**config.mk**
```make
export PLATFORM = asap7
export DESIGN_NAME = time_report_tx
export DESIGN_NICKNAME = d
export VERILOG_FILES = /design/src/rtl/time_report_tx.sv
export SDC_FILE = /design/constraint.sdc
export NUM_CORES = 1
export LEC_CHECK = 0
export BUFFER_PORTS_ARGS = -buffer_cell BUFx2_ASAP7_75t_R
export CAP_MARGIN = 20
export CELL_PAD_IN_SITES_DETAIL_PLACEMENT = 0
export CELL_PAD_IN_SITES_GLOBAL_PLACEMENT = 1
export CORE_UTILIZATION = 40
export CORNER = TC
export DETAILED_ROUTE_END_ITERATION = 7
export PLACE_DENSITY = 0.77
export SLEW_MARGIN = 40
export SYNTH_ARGS = -nofsm -noshare
export SYNTH_HDL_FRONTEND = slang
export SYNTH_SLANG_ARGS = --single-unit
```
**constraint.sdc**
```tcl
# times in ps, capacitances in fF
create_clock -name clk -period 262 [get_ports clk]
set_input_delay 13.1 -clock clk [delete_from_list [all_inputs] [get_ports clk]]
set_output_delay 13.1 -clock clk [all_outputs]
set_load 2 [all_outputs]
```
**src/rtl/time_report_tx.sv**
```systemverilog
// Latches a finished cycle-count duration on capture and streams it LSB-first as bytes over valid/ready.
// Optional framing (header byte + XOR checksum) is enabled by defining TIME_REPORT_HEADER_EN.
module time_report_tx #(
    parameter int TIME_W = 26
`ifdef TIME_REPORT_HEADER_EN
    , parameter logic [7:0] HEADER_BYTE = 8'hA5
`endif
) (
    input  logic              clk,
    input  logic              rstN,
    input  logic              capture,
    input  logic [TIME_W-1:0] timeDuration,
    output logic [7:0]        txData,
    output logic              txValid,
    input  logic              txReady,
    output logic              busy,
    output logic              done
);

    localparam int NBYTES  = (TIME_W + 7) / 8;
    localparam int SHIFT_W = NBYTES * 8;
`ifdef TIME_REPORT_HEADER_EN
    localparam int FRAME_BYTES = NBYTES + 2;
`else
    localparam int FRAME_BYTES = NBYTES;
`endif
    localparam int IDX_W = $clog2(FRAME_BYTES + 1);

    typedef enum logic [1:0] {
        IDLE = 2'd0,
        SEND = 2'd1,
        DONE = 2'd2
    } state_t;

    state_t             state;
    state_t             nextState;
    logic [SHIFT_W-1:0] shiftReg;
    logic [IDX_W-1:0]   byteIdx;
    logic               fire;
    logic               lastByte;
    logic               dataByte;
`ifdef TIME_REPORT_HEADER_EN
    logic [7:0]         checksum;
`endif

    assign fire     = (state == SEND) && txReady;
    assign lastByte = (byteIdx == IDX_W'(FRAME_BYTES - 1));
`ifdef TIME_REPORT_HEADER_EN
    // Header and checksum slots do not consume the shift register.
    assign dataByte = (byteIdx != '0) && !lastByte;
`else
    assign dataByte = 1'b1;
`endif

    // NOTE: sequential state uses non-blocking assignments so every register samples pre-edge values.
    always_ff @(posedge clk or negedge rstN) begin
        if (!rstN) begin
            state <= IDLE;
        end else begin
            state <= nextState;
        end
    end

    // NOTE: every combinational output gets a default first so no path can infer a latch.
    always_comb begin
        nextState = state;
        case (state)
            IDLE:    if (capture) nextState = SEND;
            SEND:    if (fire && lastByte) nextState = DONE;
            DONE:    nextState = IDLE;
            default: nextState = IDLE;
        endcase
    end

    // NOTE: the shift register is small and explicitly reset, so a mid-frame reset leaves no stale data.
    always_ff @(posedge clk or negedge rstN) begin
        if (!rstN) begin
            shiftReg <= '0;
            byteIdx  <= '0;
`ifdef TIME_REPORT_HEADER_EN
            checksum <= '0;
`endif
        end else if ((state == IDLE) && capture) begin
            shiftReg <= SHIFT_W'(timeDuration);
            byteIdx  <= '0;
`ifdef TIME_REPORT_HEADER_EN
            checksum <= '0;
`endif
        end else if (fire) begin
            byteIdx <= lastByte ? '0 : byteIdx + IDX_W'(1);
            if (dataByte) begin
                shiftReg <= shiftReg >> 8;
`ifdef TIME_REPORT_HEADER_EN
                checksum <= checksum ^ shiftReg[7:0];
`endif
            end
        end
    end

    always_comb begin
        txValid = 1'b0;
        busy    = 1'b0;
        done    = 1'b0;
        txData  = 8'h00;
        case (state)
            SEND: begin
                txValid = 1'b1;
                busy    = 1'b1;
                txData  = shiftReg[7:0];
`ifdef TIME_REPORT_HEADER_EN
                if (byteIdx == '0) begin
                    txData = HEADER_BYTE;
                end else if (lastByte) begin
                    txData = checksum;
                end
`endif
            end
            DONE:    done = 1'b1;
            default: ;
        endcase
    end

endmodule
```
**asap7_excerpts/config.mk**
```make
# From asap7/config.mk (excerpt)
# A value set with ?= is a default, which the design's own settings replace.
export DONT_USE_CELLS          = *x1p*_ASAP7* *xp*_ASAP7*
export DONT_USE_CELLS          += SDF* ICG*
export IO_PLACER_H             ?= M4
export IO_PLACER_V             ?= M5
export PLACE_DENSITY ?= 0.60
export MIN_ROUTING_LAYER       ?= M2
export MIN_CLK_ROUTING_LAYER   ?= M4
export MAX_ROUTING_LAYER       ?= M7
```
**asap7_excerpts/tech.lef**
```lef
# From asap7/lef/asap7_tech_1x_201209.lef (excerpt)
LAYER M1
  TYPE ROUTING ;
  DIRECTION VERTICAL ;
  PITCH 0.036 ;
  WIDTH 0.018 ;
END M1
LAYER M2
  TYPE ROUTING ;
  DIRECTION HORIZONTAL ;
  WIDTH 0.018 ;
  PITCH 0.045 0.036 ;
END M2
LAYER M3
  TYPE ROUTING ;
  DIRECTION VERTICAL ;
  PITCH 0.036 ;
  WIDTH 0.018 ;
END M3
LAYER M4
  TYPE ROUTING ;
  DIRECTION HORIZONTAL ;
  PITCH 0.048 ;
  WIDTH 0.024 ;
END M4
LAYER M5
  TYPE ROUTING ;
  DIRECTION VERTICAL ;
  PITCH 0.048 ;
  WIDTH 0.024 ;
END M5
LAYER M6
  TYPE ROUTING ;
  DIRECTION HORIZONTAL ;
  PITCH 0.064 ;
  WIDTH 0.032 ;
END M6
LAYER M7
  TYPE ROUTING ;
  DIRECTION VERTICAL ;
  PITCH 0.064 ;
  WIDTH 0.032 ;
  TYPE ROUTING ;
  DIRECTION VERTICAL ;
END M7
# From asap7/lef/asap7sc7p5t_28_R_1x_220121a.lef (excerpt)
SITE asap7sc7p5t
  CLASS CORE ;
  SIZE 0.054 BY 0.270 ;
END asap7sc7p5t
```
**asap7_excerpts/setRC.tcl**
```tcl
# From asap7/setRC.tcl (excerpt)
# kohm/um and fF/um, for estimates until the routed wires are extracted.
set_layer_rc -layer M2 -resistance 4.62311E-02 -capacitance 1.84542E-01
set_layer_rc -layer M3 -resistance 3.63251E-02 -capacitance 1.53955E-01
set_layer_rc -layer M4 -resistance 2.03083E-02 -capacitance 1.89434E-01
set_layer_rc -layer M5 -resistance 1.93005E-02 -capacitance 1.71593E-01
set_layer_rc -layer M6 -resistance 1.18619E-02 -capacitance 1.76146E-01
set_layer_rc -layer M7 -resistance 1.25311E-02 -capacitance 1.47030E-01
set_wire_rc -signal -resistance 3.23151E-02 -capacitance 1.73323E-01
set_wire_rc -clock -resistance 5.13971E-02 -capacitance 1.44549E-01
```
**asap7_excerpts/cells.lib**
```liberty
/* Parts of the Liberty data used for synthesis and timing (excerpt, values as in the source). It
   holds, for a selection of cell families, the type with the most total area after synthesis of run
   1. Some cells of the worst setup path after synthesis of run 1 are included. Some of that path's
   arcs have their delay table, with only the index points near the path's slews and loads. Of an
   arc's conditions, only those that set its delay on the path are kept. Units and nominal
   conditions, the same in each file, are given once. Everything else is left out. */
/* asap7/lib/NLDM/asap7sc7p5t_AO_RVT_TT_nldm_211120.lib.gz */
library (asap7sc7p5t_AO_RVT_TT_nldm_211120) {
  delay_model : table_lookup;
  capacitive_load_unit (1,ff);
  leakage_power_unit : "1pW";
  time_unit : "1ps";
  voltage_unit : "1V";
  nom_temperature : 25;
  nom_voltage : 0.7;
  operating_conditions (PVT_0P7V_25C) {
    process : 1;
    temperature : 25;
    voltage : 0.7;
  }
  lu_table_template (delay_template_7x7_x1) {
    variable_1 : input_net_transition;
    variable_2 : total_output_net_capacitance;
  }
  cell (AO21x2_ASAP7_75t_R) {
    area : 0.10206;
    pin (Y) {
      direction : output;
      function : "(A1 * A2) + (B)";
      timing () {
        related_pin : "A1";
        timing_sense : positive_unate;
        timing_type : combinational;
        cell_rise (delay_template_7x7_x1) {
          index_1 ("20, 40, 80");
          index_2 ("1.44, 2.88");
          values ( \
            "23.6579, 27.293", \
            "27.4792, 31.2099", \
            "33.1814, 36.9999" \
          );
        }
      }
    }
    pin (A1) {
      direction : input;
      capacitance : 0.556339;
      rise_capacitance : 0.556339;
      fall_capacitance : 0.548766;
    }
    pin (A2) {
      direction : input;
      capacitance : 0.5718;
      rise_capacitance : 0.5718;
      fall_capacitance : 0.571398;
    }
    pin (B) {
      direction : input;
      capacitance : 0.572446;
      rise_capacitance : 0.565206;
      fall_capacitance : 0.572446;
    }
  }
}
/* asap7/lib/NLDM/asap7sc7p5t_INVBUF_RVT_TT_nldm_220122.lib.gz */
library (asap7sc7p5t_INVBUF_RVT_TT_nldm_211120) {
  lu_table_template (delay_template_7x7_x1) {
    variable_1 : input_net_transition;
    variable_2 : total_output_net_capacitance;
  }
  cell (BUFx12f_ASAP7_75t_R) {
    area : 0.26244;
    pin (Y) {
      direction : output;
      function : "A";
      timing () {
        related_pin : "A";
        timing_sense : positive_unate;
        timing_type : combinational;
        cell_rise (delay_template_7x7_x1) {
          index_1 ("10, 20, 40, 80");
          index_2 ("5.76, 11.52, 23.04");
          values ( \
            "16.961, 19.547, 24.0485", \
            "20.194, 22.7676, 27.2723", \
            "25.062, 27.7024, 32.2982", \
            "31.7529, 34.5034, 39.1339" \
          );
        }
      }
    }
    pin (A) {
      direction : input;
      capacitance : 2.34288;
      rise_capacitance : 2.34288;
      fall_capacitance : 2.34141;
    }
  }
  cell (INVx1_ASAP7_75t_R) {
    area : 0.04374;
    leakage_power () {
      value : 51.1588;
    }
    pin (Y) {
      direction : output;
      function : "!A";
    }
    pin (A) {
      direction : input;
      capacitance : 0.619928;
      rise_capacitance : 0.619928;
      fall_capacitance : 0.619647;
    }
  }
  cell (INVx3_ASAP7_75t_R) {
    area : 0.0729;
    pin (Y) {
      direction : output;
      function : "!A";
      timing () {
        related_pin : "A";
        timing_sense : negative_unate;
        timing_type : combinational;
        cell_rise (delay_template_7x7_x1) {
          index_1 ("40, 80");
          index_2 ("5.76, 11.52, 23.04");
          values ( \
            "23.2044, 32.3012, 47.6313", \
            "31.5099, 44.1466, 62.6598" \
          );
        }
      }
    }
    pin (A) {
      direction : input;
      capacitance : 1.76686;
      rise_capacitance : 1.76574;
      fall_capacitance : 1.76686;
    }
  }
}
/* asap7/lib/NLDM/asap7sc7p5t_OA_RVT_TT_nldm_211120.lib.gz */
library (asap7sc7p5t_OA_RVT_TT_nldm_211120) {
  lu_table_template (delay_template_7x7_x1) {
    variable_1 : input_net_transition;
    variable_2 : total_output_net_capacitance;
  }
  cell (OA222x2_ASAP7_75t_R) {
    area : 0.17496;
    leakage_power () {
      value : 208.511;
    }
    pin (Y) {
      direction : output;
      function : "(A1 * B1 * C1) + (A1 * B1 * C2) + (A1 * B2 * C1) + (A1 * B2 * C2) + (A2 * B1 * C1) + (A2 * B1 * C2) + (A2 * B2 * C1) + (A2 * B2 * C2)";
      timing () {
        related_pin : "A2";
        timing_sense : positive_unate;
        timing_type : combinational;
        when : "(!A1 * !B1 * B2 * !C1 * C2)";
        cell_rise (delay_template_7x7_x1) {
          index_1 ("5, 10");
          index_2 ("1.44, 2.88");
          values ( \
            "32.847, 37.3076", \
            "34.2336, 38.6756" \
          );
        }
      }
    }
    pin (A1) {
      direction : input;
      capacitance : 0.589071;
      rise_capacitance : 0.588953;
      fall_capacitance : 0.589071;
    }
    pin (A2) {
      direction : input;
      capacitance : 0.54543;
      rise_capacitance : 0.538624;
      fall_capacitance : 0.54543;
    }
    pin (B1) {
      direction : input;
      capacitance : 0.544597;
      rise_capacitance : 0.544597;
      fall_capacitance : 0.538149;
    }
    pin (B2) {
      direction : input;
      capacitance : 0.498912;
      rise_capacitance : 0.497985;
      fall_capacitance : 0.498912;
    }
    pin (C1) {
      direction : input;
      capacitance : 0.548482;
      rise_capacitance : 0.548482;
      fall_capacitance : 0.541228;
    }
    pin (C2) {
      direction : input;
      capacitance : 0.515187;
      rise_capacitance : 0.515187;
      fall_capacitance : 0.514814;
    }
  }
}
/* asap7/lib/NLDM/asap7sc7p5t_SEQ_RVT_TT_nldm_220123.lib */
library (asap7sc7p5t_SEQ_RVT_TT_nldm_220123) {
  lu_table_template (delay_template_7x7) {
    variable_1 : input_net_transition;
    variable_2 : total_output_net_capacitance;
  }
  cell (DFFASRHQNx1_ASAP7_75t_R) {
    area : 0.37908;
    leakage_power () {
      value : 288.555;
    }
    pin (QN) {
      direction : output;
      function : "IQN";
      timing () {
        related_pin : "CLK";
        timing_sense : non_unate;
        timing_type : rising_edge;
        cell_fall (delay_template_7x7) {
          index_1 ("5, 10");
          index_2 ("2.88, 5.76");
          values ( \
            "67.2161, 80.6453", \
            "68.9454, 82.3745" \
          );
        }
      }
    }
    pin (CLK) {
      direction : input;
      capacitance : 0.462899;
      rise_capacitance : 0.462899;
      fall_capacitance : 0.461096;
    }
    pin (D) {
      direction : input;
      capacitance : 0.561679;
      rise_capacitance : 0.561679;
      fall_capacitance : 0.558755;
    }
    pin (RESETN) {
      direction : input;
      capacitance : 0.73979;
      rise_capacitance : 0.73979;
      fall_capacitance : 0.737324;
    }
    pin (SETN) {
      direction : input;
      capacitance : 1.07945;
      rise_capacitance : 1.07724;
      fall_capacitance : 1.07945;
    }
    ff (IQN,IQNN) {
      clear : "!SETN";
      clocked_on : "CLK";
      next_state : "!D";
      preset : "!RESETN";
    }
  }
}
/* asap7/lib/NLDM/asap7sc7p5t_SIMPLE_RVT_TT_nldm_211120.lib.gz */
library (asap7sc7p5t_SIMPLE_RVT_TT_nldm_211120) {
  lu_table_template (delay_template_7x7_x1) {
    variable_1 : input_net_transition;
    variable_2 : total_output_net_capacitance;
  }
  cell (AND2x4_ASAP7_75t_R) {
    area : 0.1458;
    pin (Y) {
      direction : output;
      function : "(A * B)";
      timing () {
        related_pin : "B";
        timing_sense : positive_unate;
        timing_type : combinational;
        cell_rise (delay_template_7x7_x1) {
          index_1 ("10, 20");
          index_2 ("5.76, 11.52");
          values ( \
            "23.7591, 30.0405", \
            "26.9482, 33.2286" \
          );
        }
      }
    }
    pin (A) {
      direction : input;
      capacitance : 1.02282;
      rise_capacitance : 1.02282;
      fall_capacitance : 1.00014;
    }
    pin (B) {
      direction : input;
      capacitance : 0.986417;
      rise_capacitance : 0.98545;
      fall_capacitance : 0.986417;
    }
  }
}
```
Use of the excerpt's cells after synthesis of run 1
{"cell_type": "DFFASRHQNx1", "count": 31, "total_area_um2": 11.751}
{"cell_type": "OA222x2", "count": 18, "total_area_um2": 3.149}
{"cell_type": "INVx1", "count": 30, "total_area_um2": 1.312}
{"cell_type": "BUFx12f", "count": 1, "total_area_um2": 0.262}
{"cell_type": "AND2x4", "count": 1, "total_area_um2": 0.146}
{"cell_type": "AO21x2", "count": 1, "total_area_um2": 0.102}
{"cell_type": "INVx3", "count": 1, "total_area_um2": 0.073}
{"cell_type": "other types (13)", "count": 42, "total_area_um2": 3.864}
{"cell_type": "all cells", "count": 125, "total_area_um2": 20.660}

Slew, load and delay along the worst setup path after synthesis of run 1
Ideal clock, no wire load.
{"block": "synth_launch", "path_kind": "reg-to-reg", "launch_clock_arrival_ps": 0.0}
{"cell_type": "DFFASRHQNx1", "arc": "CLK -> QN", "edges": "rise -> fall", "in_slew_ps": 0.0, "output_load_fF": 3.36, "cell_delay_ps": 67.7, "t_out_ps": 67.7}
{"cell_type": "INVx3", "arc": "A -> Y", "edges": "fall -> rise", "in_slew_ps": 41.2, "output_load_fF": 6.26, "cell_delay_ps": 24.3, "t_out_ps": 92.0}
{"cell_type": "AO21x2", "arc": "A1 -> Y", "edges": "rise -> rise", "in_slew_ps": 28.2, "output_load_fF": 1.97, "cell_delay_ps": 26.6, "t_out_ps": 118.6}
{"cell_type": "AND2x4", "arc": "B -> Y", "edges": "rise -> rise", "in_slew_ps": 14.5, "output_load_fF": 6.65, "cell_delay_ps": 26.2, "t_out_ps": 144.7}
{"cell_type": "BUFx12f", "arc": "A -> Y", "edges": "rise -> rise", "in_slew_ps": 20.3, "output_load_fF": 5.39, "cell_delay_ps": 20.1, "t_out_ps": 164.8}
{"cell_type": "OA222x2", "arc": "A2 -> Y", "edges": "rise -> rise", "in_slew_ps": 9.3, "output_load_fF": 0.56, "cell_delay_ps": 31.3, "t_out_ps": 196.2}
{"block": "synth_capture", "t_arrival_ps": 196.2, "t_required_ps": 241.1, "setup_slack_ps": 44.9}

==> impl_metrics.env, run 1 <==
export IMPL_floorplan_initialDensity_pct=41.3
export IMPL_dieWidth_um=9.19
export IMPL_synth_top_area_share_pct=56.9
export IMPL_hold_worst_slack_ps=1.96
export IMPL_outcome="finished clean"
export IMPL_syn_cell_area_um2=20.7
export IMPL_yosysTopAreaCell="DFFASRHQNx1"
export IMPL_ant_nets=0
export IMPL_ys_types=20
export IMPL_min_path_type="in2reg"
export IMPL_drtIter0Drc=46
export IMPL_r2r_slack_ps=21
export IMPL_dr_pass1_iters=4
export IMPL_drt_total_wl_um=477
export IMPL_r2r_cells=4
export IMPL_wl_per_cell_um=1.58
export IMPL_p_int_mw=0.442
export IMPL_post_route_min_period_ps=246
export IMPL_grt_pass1_vias=1634
export IMPL_drive_gt1_share_pct=51.6
export IMPL_io_buffers=40
export IMPL_slew_headroom_pct=62.7
export IMPL_synthArstFlopShare_pct=100
export IMPL_cts_buffer_depth=2
export IMPL_vdd_ir_drop_max_mv=4.24
export IMPL_power_leakage_nw=19.1
export IMPL_place_gp_congestion=0.517
export IMPL_powerDensity_mw_per_mm2=22200
export IMPL_max_freq_mhz=4070
export IMPL_startpoint_type="register"
export IMPL_crit_required_ps=249
export IMPL_cts_inserted_buffers=5
export IMPL_power_mw=0.676
export IMPL_clk_latency_ps=51
export IMPL_power_switching_mw=0.234
export IMPL_pwr_share_comb_pct=47.8
export IMPL_timing_rr_start="state[0]"
export IMPL_ff_latch_area_um2=11.8
export IMPL_vias=1781
export IMPL_min_path_cells=3
export IMPL_critPathLaunch="state[0]"
export IMPL_cp_max_fo=10
export IMPL_cts_max_level=2
export IMPL_cp_end_kind="output pin"
export IMPL_timing_critical_path_buf_inv=3
export IMPL_antenna_cells=0
export IMPL_worst_pin_slew_ps=120
export IMPL_area_growth_pct=47.2
export IMPL_synth_area_top_cells="DFFASRHQNx1, OA222x2, INVx1, AND3x1, AO32x1"
export IMPL_seqPwrFrac_pct=39.0
export IMPL_ys_seq_area_share_pct=56.9
export IMPL_nets=279
export IMPL_cp_cell_sequence="INVx3 > NAND2x1 > INVx1 > BUFx2"
export IMPL_holdPathEnd="shiftReg[5]"
export IMPL_io_pins=41
export IMPL_max_stage_delay_ps=87
export IMPL_grt_pass1_wl_um=750
export IMPL_worst_ep_arrival_time_ps=232
export IMPL_worstSetupPathType="reg2out"
export IMPL_rsz0062_at_grt="no"
export IMPL_crit_path_top_delay_cell="DFFASRHQNx1"
export IMPL_core_um2=50.0
export IMPL_multi_input_area_um2=6.66
export IMPL_p_sw_share_pct=34.6
export IMPL_timing_rr_end="shiftReg[24]"
export IMPL_vias_per_cell=5.90
export IMPL_clkTransAtPathRegs_ps=30
export IMPL_hold_viol_final=0
export IMPL_hp_start="timeDuration[5]"
export IMPL_final_setup_viol_count=0
export IMPL_clock_root_buffer="BUFx2"
export IMPL_setup_tns_ps=0
export IMPL_grt_max_degree=28
export IMPL_syn_area_per_cell_um2=0.165
export IMPL_ys_flop_type="DFFASRHQNx1"
export IMPL_ys_top_cells_by_count="DFFASRHQNx1, INVx1, OA222x2, AND3x1, AO32x1"
export IMPL_skew_ps=4.05
export IMPL_synthCells=125
export IMPL_remaining_drc_errors=0
export IMPL_cp_top_family="flip-flops"
export IMPL_path_depth=4
export IMPL_clkPwrFrac_pct=13.2
export IMPL_postCtsSetupBuffers=0
export IMPL_rows=26
export IMPL_yosys_warnings=1
export IMPL_cap_violations=0
export IMPL_synth_seq_cells=31
export IMPL_gr_total_overflow=0
export IMPL_tritoncts="built"
export IMPL_finalCritPeriodShare_pct=93.7
export IMPL_dpl_hpwl_um=336
export IMPL_die_y_um=9.19
export IMPL_yosysMostFrequentCell="DFFASRHQNx1"
export IMPL_dieArea_um2=84.4
export IMPL_grt_usage_pct=7.00
export IMPL_nFillCells=297
export IMPL_slew_violations=0
export IMPL_clkSinkCount=31
[cells in the final DEF, fill, tap and decap left out, drive strengths merged]
cell type,n
NAND2,4
AND3,11
OR3,2
OAI21,2
AO32,7
AO21,2
BUF,103
INV,31
DFFASRHQN,31
NOR2,1
AND4,1
OA21,1
TIEHI,31
OA222,18
AND2,5
[logic make-up after synthesis]
group                  count (synthesis)  share of synthesized area (%)
other                                  1                          0.212
buffers and inverters                 39                           10.7
and+or+nand+nor                       24                           10.5
DFF                                   31                           56.9
AOI/OAI and AO/OA                     30                           21.7
[final cells by class]
| cell class | instances | area share (%) |
|---|---|---|
| repair buffers | 95 | 23.1 |
| inverters | 31 | 4.55 |
| tie cells | 31 | 4.46 |
| well taps | 52 | 4.99 |
| multi-input cells | 54 | 21.9 |
| clock buffers | 8 | 2.35 |
| flip-flops and latches | 31 | 38.6 |
[worst max-delay path by stage]
stage and to:
2_1_floorplan shiftReg[10], 3_3_place_gp shiftReg[20], 3_5_place_dp shiftReg[24], 4_1_cts busy
5_1_grt busy, 6_report busy
[through the flow]
stage | util (%) | setup WS (ps) | instance area [um^2] | cells
after CTS | 59.6 | 14.5 | 29.8 | 294
after global routing | 60.8 | 7.61 | 30.4 | 302
final | 60.8 | 16.4 | 30.4 | 302
after global placement | 52.4 | 27.7 | 26.2 | 246
after floorplan | - | 44.9 | 22.0 | 155
after detailed placement | 52.4 | 20.7 | 26.2 | 246
[routing by layer]
metal,up-vias,routed length (um),global-route usage (%)
M7,-,0,0
M6,0,0,0
M5,0,31,3.60
M4,27,44,2.63
M3,122,229,13.2
M2,968,172,15.0
M1,664,-,-
[worst min-delay path, stage by stage]
cell	delay [ps]
BUFx2	15
BUFx2	18
OA222x2	26
[flip-flops by register name (all words and copies together), names as in the netlist]
signal / count
shiftReg: 26
state: 2
byteIdx: 3
[power groups by stage]
stage	clock (mW)	sequential [mW]	combinational [mW]
after floorplan	0	0.263	0.255
after global placement	0	0.267	0.308
after detailed placement	0	0.269	0.311
after CTS	0.0896	0.264	0.322
after global routing	0.0935	0.267	0.340
final	0.0890	0.264	0.323
[what timing repair did]
item	CTS	global route
resized for setup	0	0
hold buffers	40	8
hold endpoints to repair	58	8
Note: power is estimated with default switching activity, not from simulation.
==> run 2, diff against run 1 <==
==> constraint.sdc (replaced) <==
# times in ps, capacitances in fF
create_clock -name clk -period 285 [get_ports clk]
set_input_delay 14.25 -clock clk [delete_from_list [all_inputs] [get_ports clk]]
set_output_delay 14.25 -clock clk [all_outputs]
set_load 2 [all_outputs]
==> run 2 against run 1 <==
Net effect:
- cell count shrank 6.3%
- sequential cell count did not move
- first-iteration DRC count grew 24%
- sequential share of layout area is 1.7 points higher
- worst hold slack worse by 0.053 ps
- wire length down 5.2%
- die area did not move
- critical path type is now reg2reg
==> impl_metrics.env, run 2 (same netlist as run 1, synthesis figures left out) <==
export IMPL_hold_viol_final=0
export IMPL_top_regs="shiftReg: 26 flops, byteIdx: 3 flops, state: 2 flops"
export IMPL_worst_pin_slew_ps=133
export IMPL_worst_ep_arrival_time_ps=289
export IMPL_clkSinkCount=31
export IMPL_final_setup_viol_count=0
export IMPL_grt_pass1_vias=1625
export IMPL_cp_end_kind="register"
export IMPL_dpl_hpwl_um=333
export IMPL_finalCritPeriodShare_pct=90.0
export IMPL_io_pins=41
export IMPL_remaining_drc_errors=0
export IMPL_min_path_cells=3
export IMPL_slew_headroom_pct=58.3
export IMPL_rsz0062_at_grt="no"
export IMPL_setup_tns_ps=0
export IMPL_placed_area_um2=26.0
export IMPL_startpoint_type="register"
export IMPL_ctsResizeCount=0
export IMPL_dieWidth_um=9.19
export IMPL_vdd_ir_drop_max_mv=3.70
export IMPL_power_leakage_nw=17.8
export IMPL_grt_usage_pct=6.61
export IMPL_vias=1685
export IMPL_drt_total_wl_um=452
export IMPL_r2r_cells=4
export IMPL_place_gp_congestion=0.520
export IMPL_post_route_min_period_ps=256
export IMPL_cap_violations=0
export IMPL_floorplan_initialDensity_pct=41.3
export IMPL_antenna_cells=0
export IMPL_cts_buffer_depth=2
export IMPL_clkTransAtPathRegs_ps=28
export IMPL_vias_per_cell=5.95
export IMPL_grt_max_degree=32
export IMPL_worstSetupPathType="reg2reg"
export IMPL_drive_gt1_share_pct=47.6
export IMPL_tritoncts="built"
export IMPL_clock_root_buffer="BUFx2"
export IMPL_slew_violations=0
export IMPL_dr_pass1_iters=3
export IMPL_final_cell_mix="BUFx2, DFFASRHQNx1, TIEHIx1, INVx1, OA222x2"
export IMPL_wl_per_cell_um=1.60
export IMPL_gr_total_overflow=0
export IMPL_max_freq_mhz=3900
export IMPL_die_y_um=9.19
export IMPL_crit_required_ps=318
export IMPL_powerDensity_mw_per_mm2=21300
export IMPL_stdcell_area_um2=29.1
export IMPL_largest_reg_flops=26
export IMPL_largest_register="shiftReg"
export IMPL_drtIter0Drc=57
export IMPL_outcome="finished clean"
export IMPL_final_common_cell="BUFx2"
export IMPL_cp_max_fo=18
export IMPL_skew_ps=3.36
export IMPL_r2r_slack_ps=29
export IMPL_io_buffers=40
export IMPL_clk_latency_ps=49
export IMPL_cts_max_level=2
export IMPL_area_growth_pct=40.9
export IMPL_dieArea_um2=84.4
export IMPL_cts_inserted_buffers=5
export IMPL_core_um2=50.0
export IMPL_nets=260
export IMPL_postCtsSetupBuffers=0
export IMPL_min_path_type="in2reg"
export IMPL_grt_pass1_wl_um=716
export IMPL_rows=26
export IMPL_ant_nets=0
-- run 2: metal layers --
metal  wire length, um  up-vias  GRT usage, %
M3                 219      112          12.5
M1                   -      626             -
M6                   0        0             0
M7                   0        -             0
M4                  40       28          2.54
M2                 166      919          14.5
M5                  24        0          2.95
-- run 2: cell type report --
type / count / area [um^2]
clock buffers: 8 / 0.787
fillers: 275 / 20.9
multi-input cells: 54 / 6.66
flip-flops and latches: 31 / 11.8
inverters: 31 / 1.39
repair buffers: 76 / 5.66
well taps: 52 / 1.52
tie cells: 31 / 1.36
-- run 2: worst paths after layout --
path                                end        startpoint
max                        shiftReg[11]          state[0]
min                        shiftReg[19]  timeDuration[19]
max reg2reg                shiftReg[11]          state[0]
min reg2reg                  byteIdx[2]        byteIdx[2]
max in group asynchronous    byteIdx[2]              rstN
min in group asynchronous   shiftReg[1]              rstN
-- run 2: critical path: stages, from the launching register on --
cell and delay, ps:
DFFASRHQNx1 90, BUFx3 38, NAND2x1 26, BUFx3 39, OA222x2 41
-- run 2: report_power, final --
part           switching (mW)  internal, mW
registers              0.0291         0.214
clock network          0.0422        0.0446
logic                   0.143         0.148
total                   0.214         0.406
-- run 2: per-stage QoR --
stage	utilization (%)	setup slack [ps]	total power [mW]	instances	hold slack, ps
floorplan	-	67.9	0.476	155	-6.91
global placement	52.0	41.3	0.524	243	42.1
detailed placement	52.0	37.4	0.530	243	42.5
CTS	57.6	33.5	0.620	279	0.700
global route	58.2	23.7	0.640	283	0.472
finish	58.2	28.6	0.620	283	1.90
-- run 2: timing repair --
action,in CTS,in global routing
hold endpoints to repair,57,9
hold buffers,28,4
setup endpoints to repair,0,0
==> run 3, diff against run 2 <==
--- a/config.mk
+++ b/config.mk
@@ -9,10 +9,10 @@
 export CAP_MARGIN = 20
 export CELL_PAD_IN_SITES_DETAIL_PLACEMENT = 0
 export CELL_PAD_IN_SITES_GLOBAL_PLACEMENT = 1
-export CORE_UTILIZATION = 40
+export CORE_UTILIZATION = 45
 export CORNER = TC
 export DETAILED_ROUTE_END_ITERATION = 7
-export PLACE_DENSITY = 0.77
+export PLACE_DENSITY = 0.85
 export SLEW_MARGIN = 40
 export SYNTH_ARGS = -nofsm -noshare
 export SYNTH_HDL_FRONTEND = slang
==> run 3 against run 2 <==
Net effect:
- sequential cell count is the same
- cell count shrank 1.4%
- non-clock buffer count is the same
- power shrank 0.27%
- global-route usage grew 1.0 points
- wire length grew 0.66%
- combinational power is essentially flat
- largest power group unchanged
- worst hold slack gained 0.58 ps
- first-iteration DRC count grew 26%
- highest routed layer unchanged
- count of clock-buffer cells in the layout is the same
- die area shrank 8.7%
==> impl_metrics.env, run 3 (same netlist as run 1, synthesis figures left out) <==
export IMPL_outcome="finished clean"
export IMPL_vias=1714
export IMPL_place_inst=239
export IMPL_max_stage_delay_ps=91
export IMPL_final_setup_viol_count=0
export IMPL_ctsResizeCount=0
export IMPL_powerDensity_mw_per_mm2=21400
export IMPL_cp_max_fo=10
export IMPL_nets=260
export IMPL_vdd_ir_drop_max_mv=4.09
export IMPL_skew_ps=4.79
export IMPL_floorplan_initialDensity_pct=47.6
export IMPL_cap_violations=0
export IMPL_clock_root_buffer="BUFx2"
export IMPL_clkSinkCount=31
export IMPL_dieWidth_um=8.78
export IMPL_remaining_drc_errors=0
export IMPL_die_y_um=8.78
export IMPL_placed_area_um2=25.8
export IMPL_drt_total_wl_um=455
export IMPL_cp_cell_sequence="INVx3 > NAND2x1 > INVx1 > BUFx2"
export IMPL_cts_buffer_depth=2
export IMPL_antenna_cells=0
export IMPL_place_gp_congestion=0.529
export IMPL_nFillCells=230
export IMPL_crit_path_top_delay_cell="DFFASRHQNx1"
export IMPL_fin_ws_ps=28.0
export IMPL_clk_latency_ps=51
export IMPL_top_regs="shiftReg: 26 flops, byteIdx: 3 flops, state: 2 flops"
export IMPL_startpoint_type="register"
export IMPL_drtIter0Drc=72
export IMPL_slew_violations=0
export IMPL_crit_required_ps=271
export IMPL_rsz0062_at_grt="no"
export IMPL_finalCritPeriodShare_pct=90.2
export IMPL_min_path_type="in2reg"
export IMPL_largest_register="shiftReg"
export IMPL_cp_end_kind="output pin"
export IMPL_final_common_cell="BUFx2"
export IMPL_slew_headroom_pct=75.1
export IMPL_hold_viol_final=0
export IMPL_layout_cells_non_filler=279
export IMPL_cts_inserted_buffers=5
export IMPL_cp_top_family="flip-flops"
export IMPL_vias_per_cell=6.14
export IMPL_ant_nets=0
export IMPL_dp_slack_ps=37.4
export IMPL_final_cell_mix="BUFx2, DFFASRHQNx1, TIEHIx1, INVx1, OA222x2"
export IMPL_worstSetupPathType="reg2out"
export IMPL_gr_total_overflow=0
export IMPL_io_pins=41
export IMPL_cts_max_level=2
export IMPL_largest_reg_flops=26
export IMPL_io_buffers=40
export IMPL_drive_gt1_share_pct=47.6
export IMPL_dieArea_um2=77.0
export IMPL_grt_max_degree=19
export IMPL_post_route_util_pct=66.7
export IMPL_tritoncts="built"
export IMPL_clkTransAtPathRegs_ps=28
export IMPL_power_leakage_nw=17.7
export IMPL_worst_ep_arrival_time_ps=243
export IMPL_worst_pin_slew_ps=79.5
export IMPL_setup_tns_ps=0
export IMPL_dpl_hpwl_um=316
export IMPL_area_growth_pct=40.1
export IMPL_ff_latch_area_um2=11.8
export IMPL_dr_pass1_iters=3
export IMPL_timing_critical_path_buf_inv=3
export IMPL_grt_usage_pct=7.61
export IMPL_postCtsSetupBuffers=0
export IMPL_max_freq_mhz=3890
export IMPL_grt_pass1_wl_um=733
export IMPL_wl_per_cell_um=1.63
export IMPL_grt_pass1_vias=1614
export IMPL_multi_input_area_um2=6.66
export IMPL_post_route_min_period_ps=257
export IMPL_core_um2=43.4
export IMPL_rows=24
export IMPL_stdcell_area_um2=28.9
-- run 3: cell types whose count changed in the layout (fill, tap and decap cells not counted) --
cell / delta
BUFx3: +1
BUFx6f: -1
-- run 3: worst paths after layout --
| path | from | end | slack [ps] | cells past startpoint |
|---|---|---|---|---|
| worst max-delay path | state[0] | busy | 28 | 4 |
| worst min-delay path | timeDuration[22] | shiftReg[22] | 2 | 3 |
| worst max register to register | state[0] | shiftReg[0] | 29 | 4 |
| worst min register to register | byteIdx[2] | byteIdx[2] | 65 | 2 |
| max in group asynchronous | rstN | shiftReg[3] | 188 | 5 |
| min in group asynchronous | rstN | shiftReg[10] | 15 | 4 |
-- run 3: tightest hold or removal path, stage by stage --
cell and delay (ps):
BUFx2 15, BUFx2 17, AO32x1 23
-- run 3: cell type report --
| cell class | instances | area share [%] |
|---|---|---|
| Inverter | 31 | 4.79 |
| Sequential cell | 31 | 40.6 |
| Timing Repair Buffer | 76 | 19.3 |
| Tie cell | 31 | 4.69 |
| Clock buffer | 8 | 2.72 |
| Multi-Input combinational cell | 54 | 23.0 |
| Tap cell | 48 | 4.84 |
-- run 3: repair_timing --
item,4_1_cts,5_1_grt
endpoints found under the setup margin,0,0
hold endpoints to repair,57,1
hold buffers,31,1
-- run 3: through the flow --
stage / hold WS [ps] / power, mW
3_3_place_gp: 41.6 / 0.521
5_1_grt: 0.295 / 0.638
2_1_floorplan: -6.91 / 0.476
3_5_place_dp: 42.1 / 0.526
4_1_cts: 0.509 / 0.618
6_report: 2.48 / 0.619
-- run 3: power by group --
part | internal [mW] | total (mW) | switching [mW]
Clock | 0.0445 | 0.0867 | 0.0422
Combinational | 0.146 | 0.290 | 0.144
Sequential | 0.214 | 0.242 | 0.0277
-- run 3: metal layers --
metal	part of all wire, %	vias to the layer above	track usage [%]	wire length [um]
M1	-	626	-	-
M2	36	923	16.6	164
M3	47	140	14.4	214
M4	11	25	3.16	52
M5	5.3	0	3.37	24
M6	0	0	0	0
M7	0	-	0	0
